`src/rtl/snn_pkg.sv`:
```
// rtl/snn_pkg.sv - shared defaults, FSM state codes and reset-mode encodings for the neuron block
package snn_pkg;

    localparam int DEF_NUM_AXONS       = 256;
    localparam int DEF_FIELD_WIDTH     = 9;
    localparam int DEF_NUM_RESET_MODES = 2;

    localparam int RESET_ABSOLUTE = 0;
    localparam int RESET_LINEAR   = 1;

    typedef logic [2:0] state_t;

    localparam state_t ST_IDLE      = 3'd0;
    localparam state_t ST_INTEGRATE = 3'd1;
    localparam state_t ST_LEAK      = 3'd2;
    localparam state_t ST_FIRE      = 3'd3;
    localparam state_t ST_DONE      = 3'd4;

endpackage

```
`src/rtl/sat_add.sv`:
```
// rtl/sat_add.sv - combinational signed add/subtract, one bit wider internally, clamped to WIDTH
module sat_add #(
    parameter int WIDTH = 9
) (
    input  logic signed [WIDTH-1:0] a,
    input  logic signed [WIDTH-1:0] b,
    input  logic                    sub,
    output logic signed [WIDTH-1:0] sum
);

    localparam logic [WIDTH-1:0] MAX_VAL = {1'b0, {(WIDTH-1){1'b1}}};
    localparam logic [WIDTH-1:0] MIN_VAL = {1'b1, {(WIDTH-1){1'b0}}};

    logic [WIDTH:0] wide;

    always_comb begin
        if (sub) begin
            wide = {a[WIDTH-1], a} - {b[WIDTH-1], b};
        end else begin
            wide = {a[WIDTH-1], a} + {b[WIDTH-1], b};
        end
        // Top two bits disagree only when the true result left the WIDTH-bit range
        if (wide[WIDTH] != wide[WIDTH-1]) begin
            sum = wide[WIDTH] ? MIN_VAL : MAX_VAL;
        end else begin
            sum = wide[WIDTH-1:0];
        end
    end

endmodule

```
`src/rtl/neuron_block.sv`:
```
// rtl/neuron_block.sv - sequential leaky integrate-and-fire update, one axon per clock
module neuron_block
    import snn_pkg::*;
#(
    parameter int NUM_AXONS       = DEF_NUM_AXONS,
    parameter int WEIGHT_WIDTH    = DEF_FIELD_WIDTH,
    parameter int LEAK_WIDTH      = DEF_FIELD_WIDTH,
    parameter int THRESHOLD_WIDTH = DEF_FIELD_WIDTH,
    parameter int POTENTIAL_WIDTH = DEF_FIELD_WIDTH,
    parameter int NUM_RESET_MODES = DEF_NUM_RESET_MODES
) (
    input  logic                                 wb_clk_i,
    input  logic                                 wb_rst_ni,
    input  logic                                 enable_calc_i,
    input  logic [NUM_AXONS-1:0]                 axon_spikes_i,
    input  logic [NUM_AXONS-1:0]                 connections_i,
    input  logic signed [LEAK_WIDTH-1:0]         leak_i,
    input  logic signed [WEIGHT_WIDTH-1:0]       weights_0_i,
    input  logic signed [WEIGHT_WIDTH-1:0]       weights_1_i,
    input  logic signed [THRESHOLD_WIDTH-1:0]    positive_threshold_i,
    input  logic signed [THRESHOLD_WIDTH-1:0]    negative_threshold_i,
    input  logic signed [POTENTIAL_WIDTH-1:0]    reset_potential_i,
    input  logic signed [POTENTIAL_WIDTH-1:0]    current_potential_i,
    input  logic [$clog2(NUM_RESET_MODES)-1:0]   reset_mode_i,
    output logic                                 busy_o,
    output logic                                 done_o,
    output logic                                 spike_o,
    output logic signed [POTENTIAL_WIDTH-1:0]    new_potential_o
);

    localparam int CW = (NUM_AXONS > 1) ? $clog2(NUM_AXONS) : 1;
    localparam int RW = $clog2(NUM_RESET_MODES);
    localparam int PW = POTENTIAL_WIDTH;

    state_t                       state_q;
    logic [NUM_AXONS-1:0]         active_q;
    logic [CW-1:0]                cnt_q;
    logic signed [PW-1:0]         acc_q;
    logic signed [WEIGHT_WIDTH-1:0]    w0_q, w1_q;
    logic signed [LEAK_WIDTH-1:0]      leak_q;
    logic signed [THRESHOLD_WIDTH-1:0] pthr_q, nthr_q;
    logic signed [PW-1:0]         rpot_q;
    logic [RW-1:0]                mode_q;
    logic                         fired_q;

    logic signed [PW-1:0] weight_ext, leak_ext, pthr_ext, nthr_ext;
    logic signed [PW-1:0] int_sum, leak_sum, lin_sum;

    always_comb begin
        weight_ext = '0;
        if (active_q[cnt_q]) begin
            weight_ext = cnt_q[0] ? PW'(w1_q) : PW'(w0_q);
        end
        leak_ext = PW'(leak_q);
        pthr_ext = PW'(pthr_q);
        nthr_ext = PW'(nthr_q);
    end

    sat_add #(.WIDTH(PW)) u_sat_integrate (.a(acc_q), .b(weight_ext), .sub(1'b0), .sum(int_sum));
    sat_add #(.WIDTH(PW)) u_sat_leak      (.a(acc_q), .b(leak_ext),   .sub(1'b0), .sum(leak_sum));
    sat_add #(.WIDTH(PW)) u_sat_linear    (.a(acc_q), .b(pthr_ext),   .sub(1'b1), .sum(lin_sum));

    assign busy_o = (state_q != ST_IDLE);

    always_ff @(posedge wb_clk_i or negedge wb_rst_ni) begin
        if (!wb_rst_ni) begin
            state_q         <= ST_IDLE;
            active_q        <= '0;
            cnt_q           <= '0;
            acc_q           <= '0;
            w0_q            <= '0;
            w1_q            <= '0;
            leak_q          <= '0;
            pthr_q          <= '0;
            nthr_q          <= '0;
            rpot_q          <= '0;
            mode_q          <= '0;
            fired_q         <= 1'b0;
            done_o          <= 1'b0;
            spike_o         <= 1'b0;
            new_potential_o <= '0;
        end else begin
            done_o  <= 1'b0;
            spike_o <= 1'b0;
            case (state_q)
                ST_IDLE: begin
                    if (enable_calc_i) begin
                        active_q <= axon_spikes_i & connections_i;
                        w0_q     <= weights_0_i;
                        w1_q     <= weights_1_i;
                        leak_q   <= leak_i;
                        pthr_q   <= positive_threshold_i;
                        nthr_q   <= negative_threshold_i;
                        rpot_q   <= reset_potential_i;
                        mode_q   <= reset_mode_i;
                        acc_q    <= current_potential_i;
                        cnt_q    <= '0;
                        state_q  <= ST_INTEGRATE;
                    end
                end
                ST_INTEGRATE: begin
                    acc_q <= int_sum;
                    cnt_q <= cnt_q + 1'b1;
                    if (cnt_q == CW'(NUM_AXONS - 1)) begin
                        state_q <= ST_LEAK;
                    end
                end
                ST_LEAK: begin
                    acc_q   <= leak_sum;
                    state_q <= ST_FIRE;
                end
                ST_FIRE: begin
                    if (acc_q >= pthr_ext) begin
                        fired_q <= 1'b1;
                        acc_q   <= (mode_q == RW'(RESET_LINEAR)) ? lin_sum : rpot_q;
                    end else begin
                        fired_q <= 1'b0;
                        if (acc_q < nthr_ext) begin
                            acc_q <= nthr_ext;
                        end
                    end
                    state_q <= ST_DONE;
                end
                ST_DONE: begin
                    done_o          <= 1'b1;
                    spike_o         <= fired_q;
                    new_potential_o <= acc_q;
                    state_q         <= ST_IDLE;
                end
                default: state_q <= ST_IDLE;
            endcase
        end
    end

endmodule

```
`config.mk`:
```
export PLATFORM = ihp-sg13g2
export DESIGN_NAME = neuron_block
export DESIGN_NICKNAME = d
export VERILOG_FILES = /design/src/rtl/snn_pkg.sv /design/src/rtl/sat_add.sv /design/src/rtl/neuron_block.sv
export SDC_FILE = /design/constraint.sdc
export NUM_CORES = 1
export LEC_CHECK = 0
export BUFFER_PORTS_ARGS = -buffer_cell sg13g2_buf_2
export CORE_ASPECT_RATIO = 0.9
export CORE_MARGIN = 18
export CORE_UTILIZATION = 45
export CTS_BUF_LIST = sg13g2_buf_16
export CTS_CLUSTER_DIAMETER = 80
export DETAILED_ROUTE_END_ITERATION = 8
export PLACE_DENSITY_LB_ADDON = 0.15
export SETUP_SLACK_MARGIN = 0.3
export SLEW_MARGIN = 25
export SYNTH_ARGS = -nofsm -noshare
export SYNTH_HDL_FRONTEND = slang
export SYNTH_HIERARCHICAL = 1
export SYNTH_SLANG_ARGS = --single-unit
```
`constraint.sdc`:
```
create_clock -name wb_clk_i -period 6.35 [get_ports wb_clk_i]
set_input_delay 0.635 -clock wb_clk_i [delete_from_list [all_inputs] [get_ports wb_clk_i]]
set_output_delay 0.635 -clock wb_clk_i [all_outputs]
set_load 0.02 [all_outputs]
```
==> results.ini, run 1 <==
[outcome]
status = completed

[place]
dpl.hpwl_um = 79300
dp_slack_ns = 1.69
place.gp.congestion = 0.638
portBuffers = 590

[global_route]
metal3_usage = 0.194
grt_pass1_wl_um = 138000
grt_util_all_layers = 0.115
grt_max_degree = 18
antenna_found_initial = 0
grt_use_metal4 = 0.00303
grt-ovfl-total = 0
first_global_vias = 18901
metal2_usage = 0.271
top_usage_layer = Metal2

[pwr]
switchingPower_mw = 2.06
comb_power_share = 0.313
intPower_mw = 5.77
seq_power_share = 0.431
p_clk_frac = 0.256
power_leakage_nw = 2540
switching_share = 0.263
peakVddDrop_mv = 3.14
power_density_nw_per_um2 = 177

[run]
max_cap_violations = 0

[cells_and_area]
final_util = 0.549
fillers = 4478
antenna_cells = 0
nets = 3493
area_growth_syn_to_layout_pct = 20.7
drive_gt1_frac = 0.239

[sta]
tightest_slew_ns = 0.417
period_needed_ns = 4.72
slew-limit-headroom = 0.834
fin_tns_setup_ns = 0
drv_fanout = 0
rsz0062_at_grt = false
setup-violations-final = 0
setup_ws_ns = 1.63
skew_ns = 0.00828
slew_viol_final = 0
hold_viol = 0
post-route-period-util = 0.744
fmax_mhz = 212

[floorplan]
die_area_um2 = 103000
pin_count = 591
n_tap_cell = 0
die_x_um = 337
fp.coreArea_um2 = 80500
rows = 71
die_y_um = 307
initial_core_util = 0.455

[detailed_routing]
wl_per_cell_um = 32.5
routed-via-count = 18126
drtIter0Drc = 953
drc = 0
routed_wl_um = 94800
ant_nets = 0
vias_per_cell = 6.21
firstDrtPassIters = 5

[clock_network]
cts_tree = built
ctsRootBufferMaster = buf_16
ctsHoldBuffers = 0
path_clk_slew_ns = 0.02
clockBufferDepth = 3
ctsResizeCount = 0
clock_latency_ns = 0.28
postCtsSetupBuffers = 0
cts_htree_levels = 3
cts_buffers = 54
cts.sinks = 343

[setup_path]
critPathMaxStageDelay_ns = 0.29
critPathLaunchType = register
cp.required_ns = 6.51
path_max_fanout = 8
rr_startpoint = cnt_q[2]
crit_type = reg2reg
crit_top_cell = o21ai_1
crit_start = cnt_q[2]
r2r_slack_ns = 1.63
cp-end-kind = register
cp_slowest_cell = dfrbpq_1
cp.arrival_ns = 4.88
reg2reg_depth = 27
r2r_end = acc_q[7]
worstSetupEndpoint = acc_q[7]

[synth]
synth_top_area_frac = 0.459
syn_area_um2 = 36600
yosys_warnings = 6
synthFlopType = dfrbpq_1
yosysTopAreaCell = dfrbpq_1
synthCells = 2183
ys_top_cells_by_area = dfrbpq_1 46%, nand2_1 11%, o21ai_1 8.3%
synthDistinctLibCells = 44
yosysSeqAreaShare = 0.459
synth_seq_cells = 343
syn_avg_cell_area_um2 = 16.8

[worst_hold_path]
min-delay-path-class = reg2reg
hp-start = active_q[137]

critical path, delay by kind of cell, from the launching register on:
family | cells | cell delay, ns
buffers and inverters | 4 | 1.00
flip-flops | 1 | 0.29
AO/OA/AOI/OAI | 11 | 1.34
multiplexers | 5 | 0.90
AND/OR/NAND/NOR | 7 | 1.08
stage by stage:
| stage | area (um2) | hold slack, ns | std cells | power [mW] |
|---|---|---|---|---|
| finish | 44200 | 0.279 | 2920 | 7.83 |
| global route | 44200 | 0.292 | 2920 | 8.15 |
| CTS | 44200 | 0.282 | 2920 | 7.81 |
| detailed placement | 41500 | 0.276 | 2858 | 5.81 |
| global placement | 41500 | 0.272 | 2858 | 5.75 |
| floorplan | 36600 | 0.255 | 2184 | 5.42 |
Yosys cell counts (3+ instances only):
master    count
nor2_2       12
mux4_1       66
nand3b_1     10
nor4_2       10
nor3_1       17
xnor2_1      56
inv_1        46
buf_1        47
inv_4         4
xor2_1       10
or4_1         3
and3_1        6
nand2_2       6
and4_1        3
buf_8        28
or4_2         3
nand2b_1     30
nand2_1     576
mux2_1       86
o21ai_1     336
buf_2        60
a21o_1       10
and4_2        3
nor4_1       18
buf_4         7
a221oi_1     12
dfrbpq_1    343
nor2_1       73
and2_1       36
buf_16       12
a21oi_1      77
nand3_1      45
nand4_1      35
nor2b_1      36
a21oi_2       5
a22oi_1      41
or2_1         8
metal layers:
layer | wire [um] | vias to the layer above | share of wire
Metal3 | 43500 | 399 | 0.46
Metal1 | - | 9360 | -
Metal5 | 0 | - | 0
Metal4 | 2580 | 0 | 0.027
Metal2 | 48700 | 8367 | 0.51
worst min path at each step:
stage,endpoint,slack (ns),cells after the start
after floorplan,spike_o,0.26,1
after global placement,active_q[234],0.27,2
after detailed placement,active_q[130],0.28,2
after CTS,active_q[234],0.28,2
after global routing,active_q[218],0.29,2
final,active_q[137],0.28,2
layout make-up:
type,count,area [um2],share of cell area
clock inverters,4,36.3,0.000821
flip-flops and latches,343,16800,0.380
clock buffers,58,2630,0.0596
tie cells,3,21.8,0.000493
multi-input cells,1633,17300,0.392
inverters,51,301,0.00682
repair buffers,828,7080,0.160
sequential cells by signal (all words and copies together) (netlist names):
register / count
acc_q: 9
state_q: 3
nthr_ext: 9
w0_q: 9
cnt_q: 8
mode_q: 1
rpot_q: 9
new_potential_o: 9
active_q: 256
done_o: 1
w1_q: 9
spike_o: 1
leak_ext: 9
pthr_ext: 9
fired_q: 1
placed cells by master (no fill, tap or decap), types with 2 or more instances in the layout:
cell type	instances
buf_1	238
buf_2	590
nor3_1	17
xnor2_1	56
a21oi_2	5
nor4_2	10
nor4_1	18
nor2_2	12
inv_1	46
buf_16	58
o21ai_1	336
nand2_1	576
or4_1	3
nor2b_1	36
or2_1	8
nor2_1	73
nand2b_1	30
or4_2	3
a21o_1	10
inv_2	3
and2_1	36
nand4_1	35
a221oi_1	12
a22oi_1	41
nand3b_1	10
tielo	2
and3_1	6
dfrbpq_1	343
and4_1	3
mux2_1	86
xor2_1	10
and4_2	3
a21oi_1	77
mux4_1	66
nand2_2	6
inv_4	6
nand3_1	45
cell families (layout without fill, tap and decap cells):
| logic type | after synthesis | after routing | share of synthesized area |
|---|---|---|---|
| DFF | 343 | 343 | 0.459 |
| muxes | 152 | 152 | 0.111 |
| AOI/OAI and AO/OA | 481 | 481 | 0.125 |
| and+or+nand+nor | 934 | 934 | 0.210 |
| buffers and inverters | 205 | 941 | 0.0681 |
| other | 2 | 3 | 0.000396 |
| xor gates and xnor gates | 66 | 66 | 0.0262 |
power by group through the flow:
stage          clock (mW)  sequential, mW  combinational [mW]
6_report             2.00            3.38                2.45
5_1_grt              2.09            3.40                2.66
4_1_cts              2.01            3.38                2.43
3_5_place_dp            0            3.40                2.41
3_3_place_gp            0            3.40                2.36
2_1_floorplan           0            3.33                2.08
Power figures use the tool's default switching activity.
==> inputs of run 2 (changes only) <==
==> constraint.sdc (replaced) <==
create_clock -name wb_clk_i -period 4.87 [get_ports wb_clk_i]
set_input_delay 0.487 -clock wb_clk_i [delete_from_list [all_inputs] [get_ports wb_clk_i]]
set_output_delay 0.487 -clock wb_clk_i [all_outputs]
set_load 0.02 [all_outputs]
==> run 2 against run 1 <==
  * First-iteration DRC count increased by 1.4%
  * Combinational power increased by 31%
  * Largest power group unchanged
  * Global-route usage barely moved
  * Sequential power increased by 30%
  * Via count increased by 0.20%
  * Critical path type unchanged
  * Register-to-register slack worse by 1.1 ns
  * Fmax grew 10%
  * Die area stayed put
==> results.ini, run 2 (same netlist as run 1, synthesis figures left out) <==
[pwr]
power_density_nw_per_um2 = 232  ; +31%
peakVddDrop_mv = 5.74  ; +83%
power_leakage_nw = 2550  ; +0.20%

[clock_network]
clock_latency_ns = 0.28  ; about the same
cts_tree = built
cts.sinks = 343  ; unchanged
ctsRootBufferMaster = buf_16
cts_htree_levels = 3  ; unchanged
postCtsSetupBuffers = 0  ; unchanged
path_clk_slew_ns = 0.03  ; about the same
cts_buffers = 54  ; unchanged
clockBufferDepth = 3  ; unchanged

[sta]
drv_fanout = 0  ; unchanged
fin_tns_setup_ns = 0  ; unchanged
worst_hold_slack_ns = 0.283  ; +0.00347 ns
period_needed_ns = 4.29  ; -0.430 ns
rsz0062_at_grt = false
hold_viol = 0  ; unchanged
post-route-period-util = 0.882  ; +0.138
fmax_mhz = 233  ; +10%
setup-violations-final = 0  ; unchanged
slew-limit-headroom = 0.850  ; +0.0162
slew_viol_final = 0  ; unchanged
skew_ns = 0.00905  ; +0.000776 ns
tightest_slew_ns = 0.377  ; -0.0405 ns

[detailed_routing]
ant_nets = 0  ; unchanged
vias_per_cell = 6.21  ; about the same
firstDrtPassIters = 5  ; unchanged
drtIter0Drc = 966  ; +1.4%
wl_per_cell_um = 32.5  ; +0.20%
drc = 0  ; unchanged
routed_wl_um = 95200  ; +0.37%
routed-via-count = 18162  ; +0.20%

[floorplan]
fp.coreArea_um2 = 80500  ; unchanged
die_x_um = 337  ; unchanged
n_tap_cell = 0  ; unchanged
initial_core_util = 0.455  ; unchanged
rows = 71  ; unchanged
die_y_um = 307  ; unchanged
die_area_um2 = 103000  ; unchanged
pin_count = 591  ; unchanged

[setup_path]
crit_start = cnt_q[3]
path_buf_inv = 3  ; -1
cp.arrival_ns = 4.46  ; -0.42 ns
cp.required_ns = 5.03  ; -1.48 ns
path_max_fanout = 8  ; unchanged
r2r_slack_ns = 0.58  ; -1.05 ns
critPathLaunchType = register
r2r_end = acc_q[7]
crit_top_cell = o21ai_1
critPathMaxStageDelay_ns = 0.32  ; +0.03 ns
rr_startpoint = cnt_q[3]
cp_slowest_cell = a221oi_1
cp-end-kind = register
critPathTopFamily = compound AO/OA/AOI/OAI gates
reg2reg_depth = 26  ; -3.7%
crit_type = reg2reg

[worst_hold_path]
min-delay-path-class = reg2reg
hp-start = active_q[190]
hold_depth = 2  ; unchanged
holdPathEnd = active_q[190]

[cells_and_area]
largest_reg_flops = 256  ; unchanged
final_util = 0.550  ; +0.00110
area_growth_syn_to_layout_pct = 20.9
layout_commonest_cell = buf_2
drive_gt1_frac = 0.242  ; +0.00301
fillers = 4472  ; -0.13%
final_cell_mix = 599 x buf_2, 576 x nand2_1, 342 x dfrbpq_1
nets = 3497  ; +0.11%
regMostFlops = active_q
antenna_cells = 0  ; unchanged

[global_route]
grt_use_metal4 = 0.00238  ; -0.000656
first_global_vias = 18792  ; -0.58%
grt-ovfl-total = 0  ; unchanged
grt_max_degree = 18  ; unchanged
metal2_usage = 0.273  ; +0.00156
top_usage_layer = Metal2
grt_pass1_wl_um = 138000  ; about the same
grt_util_all_layers = 0.115  ; +0.000201
metal3_usage = 0.194  ; unchanged
antenna_found_initial = 0  ; unchanged

[run]
max_cap_violations = 0  ; unchanged

[place]
place.gp.congestion = 0.636  ; -0.42%
dpl.hpwl_um = 79800  ; +0.69%
portBuffers = 590  ; unchanged

[outcome]
status = completed

[run 2: final cells by class]
| cell class | instances | area [um2] | share of cell area |
|---|---|---|---|
| Clock buffer | 59 | 2680 | 0.0605 |
| Sequential cell | 343 | 16800 | 0.380 |
| Clock inverter | 4 | 25.4 | 0.000574 |
| Multi-Input combinational cell | 1633 | 17300 | 0.391 |
| Inverter | 51 | 301 | 0.00680 |
| Timing Repair Buffer | 832 | 7130 | 0.161 |
| Tie cell | 3 | 21.8 | 0.000492 |
[run 2: per-stage QoR]
stage          instance area (um2)  total power [mW]  std cells  worst slack [ns]
2_1_floorplan                36600              7.06       2184              1.48
3_3_place_gp                 41600              7.51       2862             0.654
3_5_place_dp                 41600              7.58       2862             0.541
4_1_cts                      44300              10.2       2925             0.508
5_1_grt                      44300              10.7       2925             0.324
6_report                     44300              10.2       2925             0.576
[run 2: worst reg2reg max path: stages, from the launching register on]
cell and delay (ns):
dfrbpq_1 0.22, buf_1 0.19, buf_1 0.24, nand3_1 0.31
a21oi_1 0.13, nor4_1 0.07, a221oi_1 0.30, a221oi_1 0.10
or2_1 0.12, and3_2 0.13, nor2_2 0.10, buf_1 0.20
nand2b_1 0.09, a22oi_1 0.13, a22oi_1 0.11, a221oi_1 0.32
nor3_1 0.13, nor4_2 0.20, o21ai_1 0.18, a21oi_2 0.21
o21ai_1 0.11, a22oi_1 0.10, o21ai_1 0.08, or2_1 0.12
o21ai_1 0.09, nand3_1 0.08, mux2_1 0.12
[run 2: worst max path at each step]
stage | end | depth (start not counted) | slack, ns
finish | acc_q[7] | 26 | 0.58
detailed placement | acc_q[7] | 27 | 0.54
global route | acc_q[7] | 26 | 0.32
global placement | acc_q[7] | 27 | 0.65
CTS | acc_q[7] | 27 | 0.51
floorplan | acc_q[7] | 27 | 1.48
[run 2: power by group]
part           switching (mW)  internal, mW
clock                   0.869          1.76
sequential              0.201          4.20
combinational            1.62          1.59
[run 2: layer usage]
layer	up-vias	routed length, um
Metal3	380	43500
Metal4	2	2140
Metal5	-	40
Metal2	8406	49500
Metal1	9374	-
[run 2: timing repair]
action / 4_1_cts / 5_1_grt
resized for setup: 0 / 4
hold buffers: 0 / 0
setup endpoints to repair: 0 / 4
